$ cat src/rtl/usb_fifo_arbiter.sv
// FX2 slave-FIFO bus sequencer: round-robin sharing of the bus among two read endpoints
// (EP2/EP4) and two write endpoints (EP6/EP8), with bounded bursts and a turnaround cycle.
module usb_fifo_arbiter #(
    parameter int MAX_BURST = 16,
    parameter int BURST_W   = 8
) (
    input  logic       clk,
    input  logic       reset,
    output logic       usb_slrd,
    output logic       usb_slwr,
    output logic       usb_sloe,
    output logic [1:0] usb_addr,
    output logic [7:0] usb_data_in,
    output logic       usb_data_oe,
    input  logic [7:0] usb_data_out,
    input  logic       usb_ep2_empty,
    input  logic       usb_ep4_empty,
    input  logic       usb_ep6_full,
    input  logic       usb_ep8_full,
    output logic [7:0] ep2_data,
    output logic [7:0] ep4_data,
    output logic       ep2_valid,
    output logic       ep4_valid,
    input  logic       ep2_ready,
    input  logic       ep4_ready,
    input  logic [7:0] ep6_data,
    input  logic [7:0] ep8_data,
    input  logic       ep6_valid,
    input  logic       ep8_valid,
    output logic       ep6_read,
    output logic       ep8_read,
    output logic [1:0] grant,
    output logic       busy
);
    typedef enum logic [2:0] {
        IDLE, RD_SETUP, RD_STROBE, RD_WAIT, WR_SETUP, WR_STROBE, WR_WAIT, TURN
    } state_t;

    localparam logic [BURST_W:0] MAX_B = (BURST_W + 1)'(MAX_BURST);

    state_t             state_q, state_d;
    logic [1:0]         grant_q, grant_d;
    logic [1:0]         rr_q, rr_d;
    logic [BURST_W-1:0] count_q, count_d;
    logic [7:0]         rd_data_q, rd_data_d;
    logic [7:0]         wr_data_q, wr_data_d;

    logic [3:0]         elig;
    logic               found;
    logic [1:0]         pick;
    logic [1:0]         idx;
    logic [BURST_W:0]   count_inc;
    logic               more;

    // Handshakes: a read sink with ready high accepts the byte pulsed on epN_valid
    // unconditionally; a write source shows its head byte while valid and pops on epN_read.
    always_comb begin
        elig[0] = !usb_ep2_empty && ep2_ready;
        elig[1] = !usb_ep4_empty && ep4_ready;
        elig[2] = !usb_ep6_full  && ep6_valid;
        elig[3] = !usb_ep8_full  && ep8_valid;
        found = 1'b0;
        pick  = 2'd0;
        idx   = 2'd0;
        for (int i = 0; i < 4; i++) begin
            idx = rr_q + 2'(i);
            if (!found && elig[idx]) begin
                found = 1'b1;
                pick  = idx;
            end
        end
        count_inc = {1'b0, count_q} + {{BURST_W{1'b0}}, 1'b1};
        more      = elig[grant_q] && (count_inc < MAX_B);
    end

    always_comb begin
        state_d     = state_q;
        grant_d     = grant_q;
        rr_d        = rr_q;
        count_d     = count_q;
        rd_data_d   = rd_data_q;
        wr_data_d   = wr_data_q;
        usb_slrd    = 1'b0;
        usb_slwr    = 1'b0;
        usb_sloe    = 1'b0;
        usb_data_oe = 1'b0;
        ep2_valid   = 1'b0;
        ep4_valid   = 1'b0;
        ep6_read    = 1'b0;
        ep8_read    = 1'b0;
        unique case (state_q)
            IDLE: begin
                if (found) begin
                    grant_d = pick;
                    rr_d    = pick + 2'd1;
                    state_d = pick[1] ? WR_SETUP : RD_SETUP;
                end
            end
            RD_SETUP: begin
                usb_sloe = 1'b1;
                state_d  = RD_STROBE;
            end
            RD_STROBE: begin
                usb_sloe  = 1'b1;
                usb_slrd  = 1'b1;
                rd_data_d = usb_data_out;
                state_d   = RD_WAIT;
            end
            RD_WAIT: begin
                // FX2 flags have had a cycle to settle since the strobe; sample them here.
                usb_sloe  = 1'b1;
                ep2_valid = !grant_q[0];
                ep4_valid = grant_q[0];
                count_d   = count_inc[BURST_W-1:0];
                state_d   = more ? RD_STROBE : TURN;
            end
            WR_SETUP: begin
                usb_data_oe = 1'b1;
                ep6_read    = !grant_q[0];
                ep8_read    = grant_q[0];
                wr_data_d   = grant_q[0] ? ep8_data : ep6_data;
                state_d     = WR_STROBE;
            end
            WR_STROBE: begin
                usb_data_oe = 1'b1;
                usb_slwr    = 1'b1;
                state_d     = WR_WAIT;
            end
            WR_WAIT: begin
                usb_data_oe = 1'b1;
                count_d     = count_inc[BURST_W-1:0];
                state_d     = more ? WR_SETUP : TURN;
            end
            TURN: begin
                count_d = '0;
                state_d = IDLE;
            end
            default: state_d = IDLE;
        endcase
    end

    always_ff @(posedge clk or negedge reset) begin
        if (!reset) begin
            state_q   <= IDLE;
            grant_q   <= 2'd0;
            rr_q      <= 2'd0;
            count_q   <= '0;
            rd_data_q <= 8'h00;
            wr_data_q <= 8'h00;
        end else begin
            state_q   <= state_d;
            grant_q   <= grant_d;
            rr_q      <= rr_d;
            count_q   <= count_d;
            rd_data_q <= rd_data_d;
            wr_data_q <= wr_data_d;
        end
    end

    assign usb_addr    = grant_q;
    assign grant       = grant_q;
    assign busy        = (state_q != IDLE);
    assign usb_data_in = wr_data_q;
    assign ep2_data    = rd_data_q;
    assign ep4_data    = rd_data_q;
endmodule
$ cat config.mk
export PLATFORM = asap7
export DESIGN_NAME = usb_fifo_arbiter
export DESIGN_NICKNAME = d
export VERILOG_FILES = /design/src/rtl/usb_fifo_arbiter.sv
export SDC_FILE = /design/constraint.sdc
export NUM_CORES = 1
export LEC_CHECK = 0
export BUFFER_PORTS_ARGS = -buffer_cell BUFx2_ASAP7_75t_R
export CAP_MARGIN = 15
export CORE_MARGIN = 1.5
export CORE_UTILIZATION = 40
export CORNER = WC
export DETAILED_ROUTE_END_ITERATION = 7
export GPL_TIMING_DRIVEN = 0
export PLACE_DENSITY = 0.75
export SLEW_MARGIN = 15
export SYNTH_ARGS = -nofsm -noshare
export SYNTH_HDL_FRONTEND = slang
export SYNTH_SLANG_ARGS = --single-unit
$ cat constraint.sdc
# times in ps, capacitances in fF
create_clock -name clk -period 559 [get_ports clk]
set_input_delay 27.95 -clock clk [delete_from_list [all_inputs] [get_ports clk]]
set_output_delay 27.95 -clock clk [all_outputs]
set_load 5 [all_outputs]
# Word-level counts from Yosys, hierarchy flattened
# Index checks and enable logic that the tools add are counted.
# word_totals
reg_bits,31
rom_bits,0
mem_bits_rw,0
latchBits,0
memories,0
output_inout_bits,37
# op_classes
eq_ne,8
add_sub_neg,5
order_cmp,6
n_mux,33
shift,0
n_bitwise,0
multipliers,0
div,0
n_reduce_logical,23
# ops
cell,n
$pmux 3 s8,1
$mux 1,17
$pmux 8 s2,1
$lt 2x3->1 const B,5
$eq 3x3->1 const B,4
$bmux 1 s2,5
$mux 2,5
$add 8x1->9 const B,1
$lt 9x5->1 const B,1
$mux 3,3
$logic_and 1x1->1,8
$logic_not 1->1,8
$mux 8,1
$eq 3x2->1 const B,2
$reduce_or 3->1,2
$add 2x1->2 const B,2
$add 2x2->2 const B,2
$eq 3x1->1 const B,1
$logic_not 3->1,1
$reduce_bool 3->1,1
$ne 2x2->1 const B,1
$reduce_and 2->1,1
$reduce_bool 2->1,1
$reduce_or 2->1,1

# Depth between registers and ports, before layout
# Gate-level depths: netlist of run 1.
# depth
ltp_word,17
ltp_mapped,7

# Least setup slack after synthesis of run 1
# No wires, ideal clock.
# synth_path
kind,reg2reg
from,reg count_q[0]
to,reg state_q[0]
stages_incl_launch_ff,8
setup_ps,32.4
path_buffers,1
required_ps,526.6
slack_ps,135.3
arrival_ps,391.3
cell_sequence,DFFASRHQNx1 OR3x2 OR2x6 AND5x2 NAND2x2 OA21x2 OA211x2 BUFx6f
# synth_between
elab_chain_len,5
word_cells_on_any_way,6
cone_classes,1 x add/sub; 1 x order compare; 3 x mux; 1 x reduce/logical
# synth_rtl
element,line,source
from (decl),44,"logic [BURST_W-1:0] count_q, count_d;"
from (signal assigned),154,count_q <= count_d;
$add 8x1->9 (*),72,"count_inc = {1'b0, count_q} + {{BURST_W{1'b0}}, 1'b1};"
$lt 9x5->1 (*),73,more = elig[grant_q] && (count_inc < MAX_B);
$logic_and 1x1->1 (*),73,
$mux 2 or $mux 3 (tied branches),"132, 115",
$pmux 3 s8 (*),91,unique case (state_q)
to (signal assigned),151,state_q <= state_d;
to (decl),41,"state_t state_q, state_d;"
# Mark *: on every way between the ends. The rest lies on a longest branch, timed or not.
# A chain may end at the register's enable or synchronous reset.

# Worst setup path in the final report of run 1
# layout_path
from,reg state_q[1]
to,out usb_slrd
# layout_between
elab_chain_len,2
# layout_rtl
element,line,source
$eq 3x2->1,91,
$mux 1,91,
to (decl),9,"output logic usb_slrd,"
# No other way between the ends.

==> results.sh, run 1 <==
export IMPL_status="finished clean"
export IMPL_nets=374
export IMPL_cap_violations=0
export IMPL_synth_seq_area_share_pct=41.8
export IMPL_yosys_top_cells_area="DFFASRHQNx1, INVx1, AO21x1, NOR2x1, NAND2x1"
export IMPL_post_route_period_util_pct=84.1
export IMPL_ys_ff_latch=31
export IMPL_peakVddDrop_uv=2120
export IMPL_criticalPathCategory="reg2out"
export IMPL_critPathArrivalTime_ps=442
export IMPL_final_cell_area_um2=38.2
export IMPL_area_delta_synth_final_pct=35.8
export IMPL_htreeDepth=2
export IMPL_drive_above_1_share_pct=45.0
export IMPL_start_util_pct=41.5
export IMPL_crit_top_cell="BUFx2"
export IMPL_rsz0062_at_grt="false"
export IMPL_relSlewSlack_pct=29.2
export IMPL_place_hpwl_um=508
export IMPL_crit_chain="INVx1 > AND3x1 > BUFx2 > BUFx2 > BUFx2"
export IMPL_cts_resized_gates=0
export IMPL_required_ps=531
export IMPL_cts_tree="built"
export IMPL_power_leakage_nw=391
export IMPL_synth_top_area_share_pct=41.8
export IMPL_routed_wirelength_um=651
export IMPL_vias_per_cell=5.76
export IMPL_grt_pass1_wl_mm=1.02
export IMPL_placeableCoreArea_um2=67.8
export IMPL_num_vias=2304
export IMPL_routabilityCongestion=0.515
export IMPL_final_common_cell="BUFx2"
export IMPL_use_m3_pct=11.4
export IMPL_cts_sinks=31
export IMPL_ant_nets=0
export IMPL_startpoint_type="register"
export IMPL_cp_end_kind="output port"
export IMPL_insertion_delay_ps=73
export IMPL_numCtsBuffers=5
export IMPL_portBuffers=70
export IMPL_root_buffer="BUFx2"
export IMPL_slew_violations=0
export IMPL_synth_area_um2=28.1
export IMPL_most_common_layout_cells="BUFx2, INVx1, DFFASRHQNx1, TIEHIx1, AO21x1"
export IMPL_cp_slowest_cell="DFFASRHQNx1"
export IMPL_drcViolationCount=0
export IMPL_power_density_nw_per_um2=9430
export IMPL_postPlaceCellArea_um2=36.3
export IMPL_syn_inst=217
export IMPL_ys_warn_count=1
export IMPL_clk_path_buf_depth=2
export IMPL_m2_usage_pct=13.9
export IMPL_grt_pass1_vias=2184
export IMPL_worstMarginPinSlew_ps=227
export IMPL_drtPass1Iterations=2
export IMPL_fin_crit_ps=470
export IMPL_fin_setup_tns_ps=0
export IMPL_hold_buffers=9
export IMPL_fp_dieH_um=11.4
export IMPL_top_usage_layer="M2"
export IMPL_hold_viol_final=0
export IMPL_final_util_pct=56.3
export IMPL_antenna_cells=0
export IMPL_synth_distinct_cells=33
export IMPL_slowest_delay_ps=118
export IMPL_die_area_um2=130
export IMPL_overflow=0
export IMPL_grtUsagem4_pct=2.98
export IMPL_drt_iter0_drc=56
export IMPL_syn_avg_cell_area_um2=0.130
export IMPL_rows=30
export IMPL_path_max_fanout=10
export IMPL_clkTransAtPathRegs_ps=44
export IMPL_grt_usage_pct=6.15
export IMPL_max_freq_mhz=2130
export IMPL_holdCritPathClass="in2reg"
export IMPL_setup_viol=0
export IMPL_grt_max_degree=32
export IMPL_wl_per_cell_um=1.63
export IMPL_cts_setup_buffers=0
export IMPL_num_io_pins=71
export IMPL_die_w_um=11.4
export IMPL_clock_skew_ps=5.88
export IMPL_synth_top_area_cell="DFFASRHQNx1"
[layout make-up]
type,count,area (µm²)
tie,31,1.36
tap,60,1.75
fill,365,29.6
buffer,23,1.98
timing repair buffer,86,6.27
sequential,31,11.8
clock buffer,7,0.744
multi-input combinational,124,12.7
inverter,38,1.68
[cells by family after synthesis]
| kind of cell | share of synthesized area [%] |
|---|---|
| simple gates | 22.4 |
| buf+inv | 13.0 |
| compound gates | 21.2 |
| flops | 41.8 |
| fa+ha+maj | 0.933 |
| xor+xnor | 0.570 |
| other cells | 0.156 |
[power by group]
part           leakage, nW  switching (mW)  internal, mW  total, mW
Clock                 12.3          0.0164        0.0177     0.0341
Sequential            74.0          0.0200        0.0805      0.101
Combinational          305           0.127        0.0978      0.226
[path summary, 6_finish.rpt]
| kind | slack, ps | cells past startpoint | startpoint | end |
|---|---|---|---|---|
| worst min register to register | 81 | 1 | usb_data_in[6]$_DFFE_PN0P_ | usb_data_in[6]$_DFFE_PN0P_ |
| worst min-delay path | 3 | 4 | ep6_data[4] | usb_data_in[4]$_DFFE_PN0P_ |
| min in group asynchronous | 5 | 2 | reset | rr_q[0]$_DFFE_PN0P_ |
| max in group asynchronous | 492 | 2 | reset | state_q[0]$_DFFE_PN0P_ |
| worst max register to register | 103 | 7 | count_q[0]$_DFFE_PN0P_ | state_q[0]$_DFFE_PN0P_ |
| worst max-delay path | 89 | 5 | state_q[1]$_DFFE_PN0P_ | usb_slrd |
[cell usage after synthesis, drive strengths merged]
| library cell | n |
|---|---|
| AND2 | 9 |
| OR2 | 2 |
| TIEHI | 1 |
| AO32 | 2 |
| AND3 | 6 |
| AO22 | 2 |
| OA21 | 6 |
| XOR2 | 1 |
| AND4 | 5 |
| OR3 | 6 |
| OA211 | 10 |
| OA22 | 1 |
| AOI21 | 9 |
| OAI21 | 4 |
| MAJ | 2 |
| BUF | 23 |
| DFFASRHQN | 31 |
| AND5 | 1 |
| NAND2 | 17 |
| OR5 | 1 |
| AO221 | 3 |
| OR4 | 2 |
| NOR2 | 17 |
| AO21 | 18 |
| INV | 38 |
[state kept, by name, summed over array words and instances, names as in the netlist]
| name | flops |
|---|---|
| count_q | 8 |
| ep2_data | 8 |
| grant | 2 |
| rr_q | 2 |
| state_q | 3 |
| usb_data_in | 8 |
[per-stage QoR]
stage	setup WS, ps	std cells	hold slack [ps]	total power, mW
after detailed placement	112	377	64.6	0.327
final	88.8	400	3.15	0.360
after global placement	120	377	64.4	0.324
after global routing	65.8	400	0.0546	0.376
after floorplan	135	247	-0.298	0.277
after CTS	86.0	393	1.46	0.362
[per-layer routing]
metal  vias up  wire [µm]
M7           -          0
M5           2         33
M2        1214        252
M3         140        289
M6           0          0
M1         914          -
M4          34         76
[worst max-delay path: cells and delay by family (launching register included)]
kind | cells | cell delay [ps]
buf+inv | 4 | 208
flops | 1 | 118
simple gates | 1 | 41
Power figures use the tool's default switching activity.
==> run 2, diff against run 1 <==
--- a/config.mk
+++ b/config.mk
@@ -12,7 +12,7 @@
 export CORNER = WC
 export DETAILED_ROUTE_END_ITERATION = 7
 export GPL_TIMING_DRIVEN = 0
-export PLACE_DENSITY = 0.75
+export PLACE_DENSITY = 0.77
 export SLEW_MARGIN = 15
 export SYNTH_ARGS = -nofsm -noshare
 export SYNTH_HDL_FRONTEND = slang
==> constraint.sdc (replaced) <==
# times in ps, capacitances in fF
create_clock -name clk -period 430 [get_ports clk]
set_input_delay 21.5 -clock clk [delete_from_list [all_inputs] [get_ports clk]]
set_output_delay 21.5 -clock clk [all_outputs]
set_load 5 [all_outputs]
==> run 2 against run 1 <==
  * The flow now finishes with violations (negative hold slack)
  * Sequential share of layout area down 1.4 points
  * Sequential power up 26%
  * Clock skew increased by 0.77 ps
  * Combinational power is 39% higher
  * Core utilization increased by 2.6 points
  * Critical path depth up 2
  * Wire length rose by 1.4%
  * Global-route usage is 0.32 points higher
  * Via count grew 3.6%
  * Critical path type is now reg2reg
  * Cell area increased by 4.6%
  * Worst hold slack worse by 4.3 ps
  * Final cell count increased by 5.8%
==> results.sh, run 2 (synthesis gave the netlist of run 1 again) <==
export IMPL_criticalPathCategory="reg2reg"
export IMPL_routed_wirelength_um=660
export IMPL_die_w_um=11.4
export IMPL_cts_tree="built"
export IMPL_max_freq_mhz=2370
export IMPL_htreeDepth=2
export IMPL_antenna_cells=0
export IMPL_setup_viol=0
export IMPL_root_buffer="BUFx2"
export IMPL_num_vias=2388
export IMPL_clk_path_buf_depth=2
export IMPL_vias_per_cell=5.65
export IMPL_final_common_cell="BUFx2"
export IMPL_routabilityCongestion=0.510
export IMPL_portBuffers=70
export IMPL_fin_setup_tns_ps=0
export IMPL_fill_cells=380
export IMPL_drcViolationCount=0
export IMPL_status="finished with violations"
export IMPL_numCtsBuffers=5
export IMPL_insertion_delay_ps=74
export IMPL_nets=397
export IMPL_most_common_layout_cells="BUFx2, INVx1, DFFASRHQNx1, TIEHIx1, AO21x1"
export IMPL_drive_above_1_share_pct=48.8
export IMPL_drtPass1Iterations=3
export IMPL_dr_wl_m3_um=305
export IMPL_placeableCoreArea_um2=67.8
export IMPL_die_area_um2=130
export IMPL_whs_ps=-1.17
export IMPL_cap_violations=0
export IMPL_hold_viol_final=3
export IMPL_wl_per_cell_um=1.56
export IMPL_path_max_fanout=10
export IMPL_route_m4_wl_um=75
export IMPL_place_hpwl_um=489
export IMPL_rows=30
export IMPL_fin_crit_ps=422
export IMPL_worstMarginPinSlew_ps=213
export IMPL_relSlewSlack_pct=33.4
export IMPL_post_place_ws_ps=-10.9
export IMPL_power_density_nw_per_um2=12200
export IMPL_cts_sinks=31
export IMPL_power_total_uw=486
export IMPL_overflow=0
export IMPL_post_route_period_util_pct=98.0
export IMPL_drt_iter0_drc=67
export IMPL_peakVddDrop_uv=2980
export IMPL_cp_end_kind="register"
export IMPL_critPathArrivalTime_ps=467
export IMPL_slew_violations=0
export IMPL_grt_pass1_vias=2330
export IMPL_fin_ws_ps=8.41
export IMPL_grt_pass1_wl_mm=1.07
export IMPL_area_delta_synth_final_pct=42.1
export IMPL_clock_skew_ps=6.64
export IMPL_routed_top_layer="M5"
export IMPL_grt_max_degree=32
export IMPL_num_io_pins=71
export IMPL_dp_cells=377
export IMPL_ant_nets=0
export IMPL_startpoint_type="register"
export IMPL_clkTransAtPathRegs_ps=45
export IMPL_required_ps=476
export IMPL_power_leakage_nw=415
export IMPL_cp_slowest_cell="DFFASRHQNx1"
export IMPL_holdCritPathClass="in2async"
export IMPL_grt_usage_pct=6.47
export IMPL_m2Wirelength_um=248
export IMPL_start_util_pct=41.5
export IMPL_final_cells=423
export IMPL_crit_top_cell="BUFx2"
export IMPL_violations="negative hold slack"
export IMPL_crit_chain="BUFx6f > NAND2x1 > NOR2x2 > BUFx2 > OA211x2 > AOI21x1 > BUFx2"
export IMPL_slowest_delay_ps=112
export IMPL_fp_dieH_um=11.4
[run 2: worst paths after layout]
check	endpoint	slack (ps)	cells past startpoint	start
max	usb_data_in[6]$_DFFE_PN0P_	8	7	state_q[1]$_DFFE_PN0P_
min	rr_q[1]$_DFFE_PN0P_	-1	2	reset
max reg2reg	usb_data_in[6]$_DFFE_PN0P_	8	7	state_q[1]$_DFFE_PN0P_
min reg2reg	usb_data_in[5]$_DFFE_PN0P_	88	1	usb_data_in[5]$_DFFE_PN0P_
max in group asynchronous	ep2_data[0]$_DFFE_PN0P_	375	2	reset
min in group clk	ep2_data[4]$_DFFE_PN0P_	24	4	usb_data_out[4]
[run 2: routing by layer]
layer	vias up	track usage [%]
M7	-	0
M6	0	0
M5	0	2.00
M4	36	2.63
M3	143	12.8
M2	1249	14.1
M1	960	-
[run 2: repair_timing]
action	CTS	global route
gates resized for setup	2	0
setup buffers	2	5
hold endpoints to repair	47	0
endpoints found under the setup margin	5	11
hold buffers	33	0
pin swaps	1	0
[run 2: final cells by class]
| class | instances | area [µm²] | area share, % |
|---|---|---|---|
| multi-input cells | 124 | 12.7 | 31.8 |
| repair buffers | 110 | 8.03 | 20.1 |
| plain buffers | 22 | 1.92 | 4.82 |
| flip-flops and latches | 31 | 11.8 | 29.4 |
| well taps | 60 | 1.75 | 4.38 |
| clock buffers | 7 | 0.744 | 1.86 |
| inverters | 38 | 1.68 | 4.20 |
| tie cells | 31 | 1.36 | 3.39 |
[run 2: where the power goes]
group | internal [mW] | leakage (nW) | total, mW | switching [mW]
Clock | 0.0230 | 12.3 | 0.0446 | 0.0216
Sequential | 0.105 | 74.0 | 0.127 | 0.0228
Combinational | 0.140 | 329 | 0.314 | 0.174
Total | 0.267 | 415 | 0.486 | 0.218
[run 2: stage by stage]
| stage | instance area [µm²] | util, % |
|---|---|---|
| global route | 40.0 | 58.9 |
| detailed placement | 36.3 | 53.5 |
| finish | 40.0 | 58.9 |
| floorplan | 29.4 | - |
| CTS | 39.6 | 58.4 |
| global placement | 36.3 | 53.5 |
[run 2: critical path: cells and delay by family, from the launching register on]
kind            cells  cell delay (ps)
compound gates      2               81
buf+inv             3              122
flops               1              112
simple gates        2               78
